==> config.mk <==
export PLATFORM = ihp-sg13g2
export DESIGN_NAME = mult32x32_req_ctrl_flat
export DESIGN_NICKNAME = d
export VERILOG_FILES = /design/src/rtl/mult32x32_req_ctrl_if.sv /design/src/rtl/mult32x32_req_ctrl.sv /design/src/flat_wrapper.sv
export SDC_FILE = /design/constraint.sdc
export NUM_CORES = 1
export LEC_CHECK = 0
export CAP_MARGIN = 15
export CORE_MARGIN = 20
export CORE_UTILIZATION = 45
export DETAILED_ROUTE_END_ITERATION = 12
export DONT_BUFFER_PORTS = 1
export HOLD_SLACK_MARGIN = 0.1
export MAX_ROUTING_LAYER = Metal4
export PLACE_DENSITY = 0.68
export SYNTH_ARGS = -nofsm -noshare
export SYNTH_HDL_FRONTEND = slang
export SYNTH_SLANG_ARGS = --single-unit
==> constraint.sdc <==
create_clock -name i_clk -period 1.2 [get_ports i_clk]
set_input_delay 0.24 -clock i_clk [delete_from_list [all_inputs] [get_ports i_clk]]
set_output_delay 0.24 -clock i_clk [all_outputs]
set_load 0.02 [all_outputs]
==> src/rtl/mult32x32_req_ctrl_if.sv <==
// Request and result handshake bundle between a requester and mult32x32_req_ctrl.
// The requester owns the master side and the controller owns the slave side.
interface mult32x32_req_ctrl_if #(
   parameter int TAG_W = 4
);
   logic             in_valid;
   logic             in_ready;
   logic [31:0]      in_a;
   logic [31:0]      in_b;
   logic [TAG_W-1:0] in_tag;
   logic             out_valid;
   logic             out_ready;
   logic [63:0]      out_product;
   logic [TAG_W-1:0] out_tag;

   modport master (
      output in_valid, in_a, in_b, in_tag, out_ready,
      input  in_ready, out_valid, out_product, out_tag
   );

   modport slave (
      input  in_valid, in_a, in_b, in_tag, out_ready,
      output in_ready, out_valid, out_product, out_tag
   );
endinterface

==> src/rtl/mult32x32_req_ctrl.sv <==
// Front end for the 32x32 multiplier: holds operands, issues start, watches the busy
// window and registers the product behind its own valid/ready slot.
module mult32x32_req_ctrl #(
   parameter int TAG_W       = 4,
   parameter int BUSY_CYCLES = 8,
   parameter int TIMEOUT     = 4
) (
   input  logic                  i_clk,
   input  logic                  i_reset,
   mult32x32_req_ctrl_if.slave   bus,
   output logic [31:0]           o_mult_a,
   output logic [31:0]           o_mult_b,
   output logic                  o_mult_start,
   input  logic                  i_mult_busy,
   input  logic [63:0]           i_mult_product,
   output logic                  o_err_timeout,
   output logic                  o_err_len
);
   typedef enum logic [2:0] {S_IDLE, S_LAUNCH, S_WAIT, S_RUN, S_STALL} state_t;

   localparam logic [7:0] TO_C  = 8'(TIMEOUT);
   localparam logic [7:0] LEN_C = 8'(BUSY_CYCLES);

   state_t           r_state, w_state_nxt;
   logic [7:0]       r_cnt, w_cnt_nxt;
   logic [31:0]      r_a, r_b;
   logic [TAG_W-1:0] r_tag;
   logic             r_out_valid;
   logic [63:0]      r_out_product;
   logic [TAG_W-1:0] r_out_tag;
   logic             r_err_to, r_err_len;

   logic w_accept, w_capture, w_set_to, w_set_len, w_slot_free;

   assign w_slot_free = !r_out_valid || bus.out_ready;

   always_comb begin
      w_state_nxt = r_state;
      w_cnt_nxt   = r_cnt;
      w_accept    = 1'b0;
      w_capture   = 1'b0;
      w_set_to    = 1'b0;
      w_set_len   = 1'b0;
      case (r_state)
         S_IDLE: begin
            if (bus.in_valid) begin
               w_accept    = 1'b1;
               w_state_nxt = S_LAUNCH;
            end
         end
         S_LAUNCH: begin
            w_cnt_nxt   = 8'd0;
            w_state_nxt = S_WAIT;
         end
         S_WAIT: begin
            if (i_mult_busy) begin
               w_cnt_nxt   = 8'd1;
               w_state_nxt = S_RUN;
            end else begin
               w_cnt_nxt = r_cnt + 8'd1;
               if (r_cnt + 8'd1 == TO_C) begin
                  w_set_to    = 1'b1;
                  w_state_nxt = S_IDLE;
               end
            end
         end
         S_RUN: begin
            if (i_mult_busy) begin
               w_cnt_nxt = (r_cnt == 8'hFF) ? r_cnt : r_cnt + 8'd1;
            end else begin
               w_set_len = (r_cnt != LEN_C);
               if (w_slot_free) begin
                  w_capture   = 1'b1;
                  w_state_nxt = S_IDLE;
               end else begin
                  w_state_nxt = S_STALL;
               end
            end
         end
         S_STALL: begin
            // Multiplier is idle here, so its product register is still valid.
            if (w_slot_free) begin
               w_capture   = 1'b1;
               w_state_nxt = S_IDLE;
            end
         end
         default: w_state_nxt = S_IDLE;
      endcase
   end

   always_ff @(posedge i_clk) begin
      if (i_reset) begin
         r_state       <= S_IDLE;
         r_cnt         <= 8'd0;
         r_a           <= 32'd0;
         r_b           <= 32'd0;
         r_tag         <= '0;
         r_out_valid   <= 1'b0;
         r_out_product <= 64'd0;
         r_out_tag     <= '0;
         r_err_to      <= 1'b0;
         r_err_len     <= 1'b0;
      end else begin
         r_state <= w_state_nxt;
         r_cnt   <= w_cnt_nxt;
         if (w_accept) begin
            r_a   <= bus.in_a;
            r_b   <= bus.in_b;
            r_tag <= bus.in_tag;
         end
         if (w_set_to)  r_err_to  <= 1'b1;
         if (w_set_len) r_err_len <= 1'b1;
         if (w_capture) begin
            r_out_valid   <= 1'b1;
            r_out_product <= i_mult_product;
            r_out_tag     <= r_tag;
         end else if (bus.out_ready) begin
            r_out_valid <= 1'b0;
         end
      end
   end

   assign bus.in_ready    = (r_state == S_IDLE);
   assign bus.out_valid   = r_out_valid;
   assign bus.out_product = r_out_product;
   assign bus.out_tag     = r_out_tag;
   assign o_mult_a        = r_a;
   assign o_mult_b        = r_b;
   assign o_mult_start    = (r_state == S_LAUNCH);
   assign o_err_timeout   = r_err_to;
   assign o_err_len       = r_err_len;
endmodule

==> src/flat_wrapper.sv <==
// flat-port wrapper written by rule: the top's interface ports become plain ports
module mult32x32_req_ctrl_flat 
#(
   parameter int TAG_W       = 4,
   parameter int BUSY_CYCLES = 8,
   parameter int TIMEOUT     = 4
)
  (i_clk, i_reset, o_mult_a, o_mult_b, o_mult_start, i_mult_busy, i_mult_product, o_err_timeout, o_err_len, bus_in_valid, bus_in_a, bus_in_b, bus_in_tag, bus_out_ready, bus_in_ready, bus_out_valid, bus_out_product, bus_out_tag);
  mult32x32_req_ctrl_if #(.TAG_W(TAG_W)) bus_i ();
  input  logic i_clk;
  input  logic i_reset;
  output logic [31:0] o_mult_a;
  output logic [31:0] o_mult_b;
  output logic o_mult_start;
  input  logic i_mult_busy;
  input  logic [63:0] i_mult_product;
  output logic o_err_timeout;
  output logic o_err_len;
  input wire logic [$bits(bus_i.in_valid)-1:0] bus_in_valid;
  input wire logic [$bits(bus_i.in_a)-1:0] bus_in_a;
  input wire logic [$bits(bus_i.in_b)-1:0] bus_in_b;
  input wire logic [$bits(bus_i.in_tag)-1:0] bus_in_tag;
  input wire logic [$bits(bus_i.out_ready)-1:0] bus_out_ready;
  output wire logic [$bits(bus_i.in_ready)-1:0] bus_in_ready;
  output wire logic [$bits(bus_i.out_valid)-1:0] bus_out_valid;
  output wire logic [$bits(bus_i.out_product)-1:0] bus_out_product;
  output wire logic [$bits(bus_i.out_tag)-1:0] bus_out_tag;
  assign bus_i.in_valid = bus_in_valid;
  assign bus_i.in_a = bus_in_a;
  assign bus_i.in_b = bus_in_b;
  assign bus_i.in_tag = bus_in_tag;
  assign bus_i.out_ready = bus_out_ready;
  assign bus_in_ready = bus_i.in_ready;
  assign bus_out_valid = bus_i.out_valid;
  assign bus_out_product = bus_i.out_product;
  assign bus_out_tag = bus_i.out_tag;
  mult32x32_req_ctrl #(.TAG_W(TAG_W), .BUSY_CYCLES(BUSY_CYCLES), .TIMEOUT(TIMEOUT)) u_core (.i_clk(i_clk), .i_reset(i_reset), .bus(bus_i), .o_mult_a(o_mult_a), .o_mult_b(o_mult_b), .o_mult_start(o_mult_start), .i_mult_busy(i_mult_busy), .i_mult_product(i_mult_product), .o_err_timeout(o_err_timeout), .o_err_len(o_err_len));
endmodule
* Yosys cells after proc, flatten, opt, wreduce, memory -nomap -nowiden
Index checks and enable logic that the tools add are counted.
** Word-level totals
- Logic and storage cells :: 54
- Register bits :: 150
- Input bits :: 137
** Cells by class
- Eq/ne operators :: 13
- Add/sub/neg operators :: 1
- Mux-type cells :: 23
- Reductions and logical operators :: 7
** Operators with widths (count)
- two-way mux 8 bit :: 3
- case mux 8 bit (3 select lines) :: 1
- two-way mux 3 bit :: 6
- case mux 3 bit (5 select lines) :: 1
- two-way mux 1 bit :: 11
- adder 8 x 1 -> 8 bit, second input constant :: 1
- == test 8 x 3 -> 1 bit, second input constant :: 1
- == test 8 bit, second input constant :: 1
- != test 2 bit, second input constant :: 4
- != test 8 x 4 -> 1 bit, second input constant :: 1
- == test 3 x 2 -> 1 bit, second input constant :: 2
- AND reduction 4 bit :: 1
- == test 3 x 1 -> 1 bit, second input constant :: 1
- == test 3 bit, second input constant :: 1
- logical NOT 3 bit :: 1
- != test 3 x 2 -> 1 bit, second input constant :: 1
- AND reduction 3 bit :: 1
- nonzero test 3 bit :: 1
- != test 2 x 1 -> 1 bit, second input constant :: 1
- case mux 1 bit (2 select lines) :: 1
- nonzero test 2 bit :: 1
- logical NOT 1 bit :: 1
- logical OR 1 bit :: 1

* Depth between registers and ports, before layout
Gate-level depths: netlist of the first run.
- Word-level depth :: 6
- Mapped depth :: 9
- Depth with buffers taken out :: 5

* Least setup slack after synthesis of the first run
Ideal clock, no wire load.
- Kind :: input -> register
- Start :: in i_mult_busy
- End :: reg u_core.r_cnt[1]
- Arrival time :: 1.003 ns
- Data required time :: 1.074 ns
- Library setup time :: 0.126 ns
- Buffers on the path :: 3
- Stages on the path :: 8
- Setup slack :: 0.071 ns
- Cells stage by stage :: buf_4 > nand3b_1 > nand3_1 > buf_2 > or2_1 > buf_4 > or4_1 > a21oi_1
** On the way
- Word-level cells in the longest chain between the ends :: 2
** Ends and longest elaborated chain
- start, declared :: line flat_wrapper.sv:15 : input logic i_mult_busy;
- two-way mux 8 bit or != test 2 bit (tied branches)
- case mux 8 bit (3 select lines) or AND reduction 3 bit (tied branches)
- end signal, assigned :: line mult32x32_req_ctrl.sv:105 : r_cnt <= w_cnt_nxt;
- end, declared :: line mult32x32_req_ctrl.sv:25 : logic [7:0] r_cnt, w_cnt_nxt;
Several ways; a longest one is shown, not always the timed one.
A chain may end at the register's enable or synchronous reset.

* Final worst setup path of the first run
- Start :: reg u_core.r_state[1]
- End :: reg u_core.r_out_product[31] (netlist: u_core.bus.out_product[31])
** On the way
- Word-level cells in the longest chain between the ends :: 2
** Ends and longest elaborated chain
- start, declared :: line mult32x32_req_ctrl.sv:24 : state_t r_state, w_state_nxt;
- start signal, assigned :: line mult32x32_req_ctrl.sv:104 : r_state <= w_state_nxt;
- == test 3 bit or == test 3 x 2 -> 1 bit (tied branches) :: line mult32x32_req_ctrl.sv:44 : case (r_state)
- case mux 1 bit (2 select lines) (*) :: line mult32x32_req_ctrl.sv:44
- end signal, assigned :: line mult32x32_req_ctrl.sv:115 : r_out_product <= i_mult_product;
- end, declared :: line mult32x32_req_ctrl.sv:29 : logic [63:0] r_out_product;
Every way passes the cells marked *; elsewhere a longest branch is shown, timed or not.

==> results of run 1 <==
-- placed cells by master (no fill, tap or decap), types with 4 or more instances in the layout --
master	count
buf_4	6
buf_2	20
o21ai_1	6
or2_1	5
dfrbpq_1	143
tiehi	150
nand2_2	7
nand3_1	6
nor2_1	18
a21oi_1	147
buf_1	48
buf_8	55
inv_1	16
a21oi_2	4
nand4_1	4
buf_16	17
nand2b_1	4
nor2b_1	7
nor3_1	5
dlygate4sd3_1	127
nand2_1	271
dfrbpq_2	7
-- stage by stage --
| step | utilization | hold WS (ns) |
|---|---|---|
| floorplan | - | 0.273 |
| global placement | 0.521 | 0.289 |
| detailed placement | 0.521 | 0.287 |
| CTS | 0.663 | -0.0485 |
| global route | 0.675 | -0.0977 |
| finish | 0.675 | -0.0730 |
-- worst register-to-register path, stage delays in order (launching register included) --
cell      delay [ns]
dfrbpq_2        0.21
nor2b_2         0.12
a22oi_1         0.12
nor2b_2         0.12
buf_8           0.11
buf_8           0.07
buf_2           0.10
nand2_1         0.08
a21oi_1         0.08
-- synthesized netlist by cell type, drive strengths merged, types with 2 or more instances --
cell type  instances
nor2              20
nand3              6
and2               4
or2                5
dfrbpq           150
o21ai              6
nor3               6
nand2b             7
or4                3
nand3b             2
nor4               4
a221oi             3
nand4              4
buf               58
nand2            278
a21oi            151
nor2b              9
inv                6
-- cells by family after synthesis --
logic type | Yosys count
and+or+nand+nor | 350
DFF | 150
other | 1
AOI/OAI and AO/OA | 161
muxes | 1
buffers and inverters | 64
-- path summary, 6_finish.rpt --
kind | start | to | slack, ns | cells after the start
worst max-delay path | u_core.r_state[1] | u_core.bus.out_product[31] | 0.06 | 8
worst min-delay path | i_reset | u_core.bus.out_product[48] | -0.07 | 1
worst max register to register | u_core.r_state[1] | u_core.bus.out_product[31] | 0.06 | 8
worst min register to register | u_core.r_tag[0] | u_core.bus.out_tag[0] | 0.28 | 2
-- power breakdown --
group          switching [W]  total (W)  internal (W)
clock network        0.00173    0.00570       0.00397
registers           0.000423    0.00775       0.00733
logic               0.000878    0.00181      0.000931
-- metal layers --
layer	vias up	track usage	wire length, um
Metal4	0	0.000843	867
Metal5	-	-	0
Metal3	152	0.152	13800
Metal2	2841	0.244	16500
Metal1	3095	-	-
-- final cells by class --
cell class                 instances  share of cell area
clock buffer                      49              0.0855
timing repair buffer             224               0.185
tie                              150              0.0619
inverter                           6             0.00186
clock inverter                    10             0.00309
sequential                       150               0.418
multi-input combinational        512               0.244
-- sequential cells by signal, indices dropped and copies added, names as in the netlist --
register	count
u_core.bus.out_product	64
u_core.o_mult_b	32
u_core.bus.out_tag	4
u_core.r_tag	4
u_core.o_mult_a	32
u_core.o_err_len	1
u_core.r_cnt	8
u_core.o_err_timeout	1
u_core.bus.out_valid	1
u_core.r_state	3
-- timing repair --
item                                   in CTS  in global routing
pin swaps                                   2                 15
gates resized for setup                    12                 51
endpoints found under the hold margin     150                148
setup buffers                               1                  8
setup endpoints to repair                  23                 98
gates cloned                                0                  0
==> flow_summary.toml, run 1 <==
[status]
status = "complete, but fails checks"
violations = "negative hold slack, max-fanout violations"

[global_routing]
grt_max_degree = 151
grt_first_pass_wirelength_mm = 46.3
track_usage = 0.134
overflow = 0
antenna_found_initial = 0
grt_pass1_vias = 6252

[layout]
final-instance-count-excl-fill = 1101
register_area_mm2 = 0.00736
stdcell_area_mm2 = 0.0176
fillers = 1171
syn_to_final_growth_pct = 44.3
drive_gt1_frac = 0.117
antenna_cells = 0
final_nets = 1230
multi_input_area_mm2 = 0.00430

[power_and_ir_drop]
ir_drop_uv = 36000
powerDensity_mw_per_mm2 = 867
power.total_w = 0.0153
leakage_nw = 678

[timing]
drv_fanout = 1
setup_viol = 0
slew_violations = 0
fin_skew_ns = 0.0162
finalWorstSetupSlack_ns = 0.0554
fin_crit_ns = 1.14
period_share = 0.954
tightest_slew_ns = 0.187
tns_ns = 0
fmax_mhz = 874
relSlewSlack = 0.925
whs_ns = -0.0730
rsz0062_at_grt = "true"
finalHoldViolations = 76

[yosys]
ys_ff_latch = 150
synthXorXnorAreaFrac = 0
synth_compound_area_frac = 0.121
synth_warnings = 1
synth_top_cell_by_area = "dfrbpq_1"
synth_comb_area_leader = "simple AND/OR/NAND/NOR gates"
yosys-mux-area-fraction = 0.00149
synth-main-ff-cell = "dfrbpq_1"
synth_cells = 727
syn_area_mm2 = 0.0122
synth_area_leaders = "dfrbpq_1 (60%), nand2_1 (17%), a21oi_1 (11%)"
synthSimpleGateAreaFrac = 0.221
synth_area_per_cell_um2 = 16.8
post_synth_num_cell_types = 29
synth_top_area_share = 0.603
yosysSeqAreaShare = 0.603

[placed_design]
io_buffers = 0
placedInstanceArea_mm2 = 0.0136
dpl.hpwl_mm = 21.3
dp_slack_ns = -0.0186
gp_congestion = 0.745
place_inst = 906

[clock_tree]
htreeDepth = 5
cts_buffer_depth = 3
cts_tree = "done"
cts_sinks = 150
cts_buffers = 49
root_buffer = "buf_8"
insertion_delay_ns = 0.37
ctsHoldBuffers = 128
clkTransAtPathRegs_ns = 0.03

[die]
num_rows = 42
coreArea_mm2 = 0.0261
die_y_um = 205
start_util = 0.468
nWellTaps = 0
die_area_mm2 = 0.0419
ioPinCount = 274
die_w_um = 205

[setup_path]
cp_num_buf_inv = 3
cp_max_fo = 6
critPathMaxStageDelay_ns = 0.21
crit_family = "simple AND/OR/NAND/NOR gates"
path_class = "reg2reg"
crit_chain = "nor2b_2 -> a22oi_1 -> nor2b_2 -> buf_8 -> buf_8 -> buf_2 -> nand2_1 -> a21oi_1"
required_ns = 1.44
arrival_ns = 1.39
cp-end-kind = "flop"
cp_slowest_cell = "dfrbpq_2"
critPathLaunchType = "flop"

[drt]
ant_nets = 0
vias = 6088
dr.pass1.iters = 5
vias_per_cell = 5.53
drt-wirelength-per-cell_um = 28.3
routed_wl_mm = 31.2
drt_iter0_markers = 379
drc = 0

[worst_hold_path]
hold_path.class = "in2reg"

[flow_run]
cap_viol_max_count = 0
(Power assumes the default switching activity.)
==> run 2, diff against run 1 <==
Settings changed: CORE_ASPECT_RATIO from default to 1.1, CORE_UTILIZATION 45 to 25, PLACE_DENSITY 0.68 to 0.45.
==> run 2 against run 1 <==
Compared with the run above:
- the run still ends with negative hold slack, max-fanout violations unresolved
- sequential share of layout area shrank 0.98 points
- largest power group unchanged
- final area is 2.4% higher
- first-iteration DRC count shrank 43%
- critical path type is now reg2out
- maximum frequency fell by 1.1%
- wire length increased by 1.9%
==> flow_summary.toml, run 2 (synthesis gave the netlist of run 1 again) <==
[timing]
relSlewSlack = 0.920
slew_violations = 0
fmax_mhz = 864
rsz0062_at_grt = "true"
fin_crit_ns = 1.16
tightest_slew_ns = 0.202
fin_skew_ns = 0.00806
period_share = 0.964
finalHoldViolations = 76
drv_fanout = 1
whs_ns = -0.0666
setup_viol = 0

[drt]
ant_nets = 0
drt_iter0_markers = 216
drt-wirelength-per-cell_um = 28.7
metal4_length_um = 217
wl_metal3_mm = 15.1
vias = 5757
wl_metal2_mm = 16.5
drc = 0
vias_per_cell = 5.20
routed_wl_mm = 31.8
dr.pass1.iters = 4

[global_routing]
antenna_found_initial = 0
overflow = 0
grt_max_degree = 151
grt_pass1_vias = 6188
track_usage = 0.0836
grt_first_pass_wirelength_mm = 46.7

[clock_tree]
htreeDepth = 5
clkTransAtPathRegs_ns = 0.03
cts_tree = "done"
ctsHoldBuffers = 134
insertion_delay_ns = 0.37
cts_buffers = 49
cts_buffer_depth = 3
root_buffer = "buf_8"
cts_sinks = 150

[placed_design]
dpl.hpwl_mm = 23.0
io_buffers = 0
gp_congestion = 0.711
placedInstanceArea_mm2 = 0.0137

[layout]
syn_to_final_growth_pct = 47.8
fillers = 2963
antenna_cells = 0
largest_reg_flops = 64
final_cell_mix = "nand2_1 (269), tiehi (150), dfrbpq_1 (144)"
final_util = 0.378
final_common_cell = "nand2_1"
drive_gt1_frac = 0.134
stdcell_area_mm2 = 0.0180
final_nets = 1237

[power_and_ir_drop]
powerDensity_mw_per_mm2 = 860
ir_drop_uv = 22800
leakage_nw = 1990
power.total_w = 0.0155

[setup_path]
cp_max_fo = 5
critPathLaunchType = "flop"
cp-end-kind = "primary output"
required_ns = 0.96
path_class = "reg2out"
arrival_ns = 0.92

[status]
violations = "negative hold slack, max-fanout violations"
status = "complete, but fails checks"

[die]
ioPinCount = 274
start_util = 0.256
die_w_um = 251
coreArea_mm2 = 0.0477
die_y_um = 272
die_area_mm2 = 0.0681
num_rows = 60
nWellTaps = 0

[worst_hold_path]
hold_path.class = "in2reg"

[flow_run]
cap_viol_max_count = 0
[run 2: changes by cell type in the layout (fill, tap and decap cells not counted), sizes merged]
| cell | previous run | this run |
|---|---|---|
| dlygate4sd3 | 127 | 134 |
[run 2: final timing paths]
check,cells past startpoint,slack [ns],to,start
setup / recovery,3,0.04,bus_in_ready,u_core.r_state[0]
hold / removal,1,-0.07,u_core.bus.out_product[42],i_reset
setup reg to reg,5,0.05,u_core.r_state[1],u_core.r_cnt[1]
hold reg to reg,2,0.29,u_core.bus.out_tag[2],u_core.r_tag[2]
[run 2: area by class of cell]
class                   count  area [um2]  area share
clock buffers              49        1500      0.0835
multi-input cells         512        4340       0.241
repair buffers            231        3640       0.202
flip-flops and latches    150        7360       0.409
clock inverters            10        54.4     0.00302
inverters                   6        32.7     0.00181
tie cells                 150        1090      0.0604
[run 2: report_power, final]
group / switching (W) / internal, W / total, W
clock: 0.00181 / 0.00398 / 0.00579
sequential: 0.000417 / 0.00732 / 0.00774
combinational: 0.000885 / 0.00106 / 0.00195
[run 2: through the flow]
| step | instances | worst slack [ns] | setup TNS (ns) |
|---|---|---|---|
| 2_1_floorplan | 876 | 0.0709 | 0 |
| 3_3_place_gp | 897 | 0.0212 | 0 |
| 3_5_place_dp | 900 | -0.146 | -1.63 |
| 4_1_cts | 1103 | -0.0413 | -0.0826 |
| 5_1_grt | 1108 | -0.0543 | -0.582 |
| 6_report | 1108 | 0.0428 | 0 |
[run 2: metal layers]
layer   GRT usage  vias up  share of wire
Metal5          -        -              0
Metal4          0        0         0.0068
Metal3      0.101       38           0.47
Metal2      0.145     2610           0.52
Metal1          -     3109              -
[run 2: worst max-delay path: stages, from the launching register on]
cell	delay [ns]
dfrbpq_2	0.20
or2_1	0.14
nor2_2	0.10
buf_8	0.10
[run 2: timing repair]
item	in CTS	in global routing
endpoints found under the hold margin	150	149
setup endpoints to repair	37	105
pin swaps	4	17
setup buffers	10	7
gates resized for setup	17	62
==> run 3, diff against run 2 <==
Settings changed: CTS_BUF_LIST from default to sg13g2_buf_16, HOLD_SLACK_MARGIN 0.1 to 0.06.
==> run 3 against run 2 <==
Compared with the run above:
- the flow finishes with violations (max-fanout violations)
- hold slack improved by 0.087 ns
- critical path depth grew 2
- wire length decreased by 0.24%
- clock skew hardly changed
- register-to-register slack barely moved
- critical path type is now reg2reg
==> flow_summary.toml, run 3 (synthesis gave the netlist of run 1 again) <==
[global_routing]
grt_pass1_vias = 6173
overflow = 0
grt_first_pass_wirelength_mm = 46.6
antenna_found_initial = 0
track_usage = 0.0837
grt_max_degree = 151

[clock_tree]
cts_buffers = 49
clkTransAtPathRegs_ns = 0.02
insertion_delay_ns = 0.29
cts_sinks = 150
root_buffer = "buf_16"
cts_buffer_depth = 3
htreeDepth = 5
ctsHoldBuffers = 132
cts_tree = "done"

[placed_design]
gp_congestion = 0.711
dp_slack_ns = -0.146
place_inst = 900
io_buffers = 0
dpl.hpwl_mm = 23.0

[timing]
drv_fanout = 1
setup_viol = 0
fmax_mhz = 863
finalHoldViolations = 0
relSlewSlack = 0.921
rsz0062_at_grt = "true"
fin_skew_ns = 0.00763
slew_violations = 0
fin_crit_ns = 1.16
tightest_slew_ns = 0.199
period_share = 0.965
finalWorstSetupSlack_ns = 0.0414

[drt]
wl_metal3_mm = 15.2
vias = 5769
routed_wl_mm = 31.7
ant_nets = 0
wl_metal2_mm = 16.2
metal4_length_um = 362
dr.pass1.iters = 6
drc = 0
drt_iter0_markers = 252
drt-wirelength-per-cell_um = 28.7
vias_per_cell = 5.23

[layout]
final_nets = 1232
antenna_cells = 0
fillers = 2945
final_cell_mix = "nand2_1 (276), tiehi (150), a21oi_1 (149)"
syn_to_final_growth_pct = 51.3
drive_gt1_frac = 0.115
final-instance-count-excl-fill = 1103
largest_reg_flops = 64
final_common_cell = "nand2_1"

[power_and_ir_drop]
powerDensity_mw_per_mm2 = 956
leakage_nw = 1970
ir_drop_uv = 9580

[worst_hold_path]
hold_path.class = "in2reg"

[flow_run]
cap_viol_max_count = 0

[setup_path]
arrival_ns = 1.30
path_class = "reg2reg"
required_ns = 1.34
cp-end-kind = "flop"
critPathLaunchType = "flop"
cp_max_fo = 4

[die]
num_rows = 60
die_area_mm2 = 0.0681
start_util = 0.256
nWellTaps = 0
die_y_um = 272
die_w_um = 251
coreArea_mm2 = 0.0477
ioPinCount = 274

[status]
status = "complete, but fails checks"
violations = "max-fanout violations"
run 3: report_power, final:
part | switching (W) | total (W) | internal [W]
Combinational | 0.000851 | 0.00179 | 0.000940
Clock | 0.00215 | 0.00809 | 0.00593
Sequential | 0.000419 | 0.00775 | 0.00733
run 3: worst paths after layout:
kind                        start                         end  slack [ns]  cells past startpoint
setup / recovery  u_core.r_cnt[1]           u_core.r_state[1]        0.04                      5
hold reg to reg   u_core.r_tag[2]       u_core.bus.out_tag[2]        0.29                      2
setup reg to reg  u_core.r_cnt[1]           u_core.r_state[1]        0.04                      5
hold / removal            i_reset  u_core.bus.out_product[43]        0.02                      1
run 3: routing by layer:
| layer | vias to the layer above | GRT usage | part of all wire |
|---|---|---|---|
| Metal1 | 3097 | - | - |
| Metal2 | 2621 | 0.144 | 0.51 |
| Metal3 | 51 | 0.102 | 0.48 |
| Metal4 | 0 | 0 | 0.011 |
| Metal5 | - | - | 0 |
run 3: through the flow:
stage	TNS [ns]	utilization	hold WS, ns	instance area (um2)	power (W)
final	0	0.387	0.0207	18400	0.0176
after global routing	-0.155	0.387	0.00187	18400	0.0183
after CTS	-0.00944	0.381	0.0290	18200	0.0177
after detailed placement	-1.63	0.287	0.292	13700	0.00917
after global placement	0	0.286	0.287	13700	0.00915
after floorplan	0	-	0.273	13300	0.00862
run 3: area by class of cell:
cell class	instances	area (um2)	share of cell area
multi-input combinational	512	4260	0.231
inverter	6	32.7	0.00177
sequential	150	7360	0.399
clock inverter	10	54.4	0.00295
tie	150	1090	0.0590
timing repair buffer	226	3430	0.186
clock buffer	49	2220	0.120
run 3: critical path, stage by stage, from the launching register on:
cell      delay [ns]
dfrbpq_1        0.22
and4_2          0.22
nand3_1         0.12
mux2_2          0.18
or3_1           0.13
a221oi_1        0.14
run 3: what timing repair did:
action,in CTS,in global routing
endpoints found under the hold margin,132,39
pin swaps,2,8
setup buffers,4,10
resized for setup,12,37
setup endpoints to repair,37,103
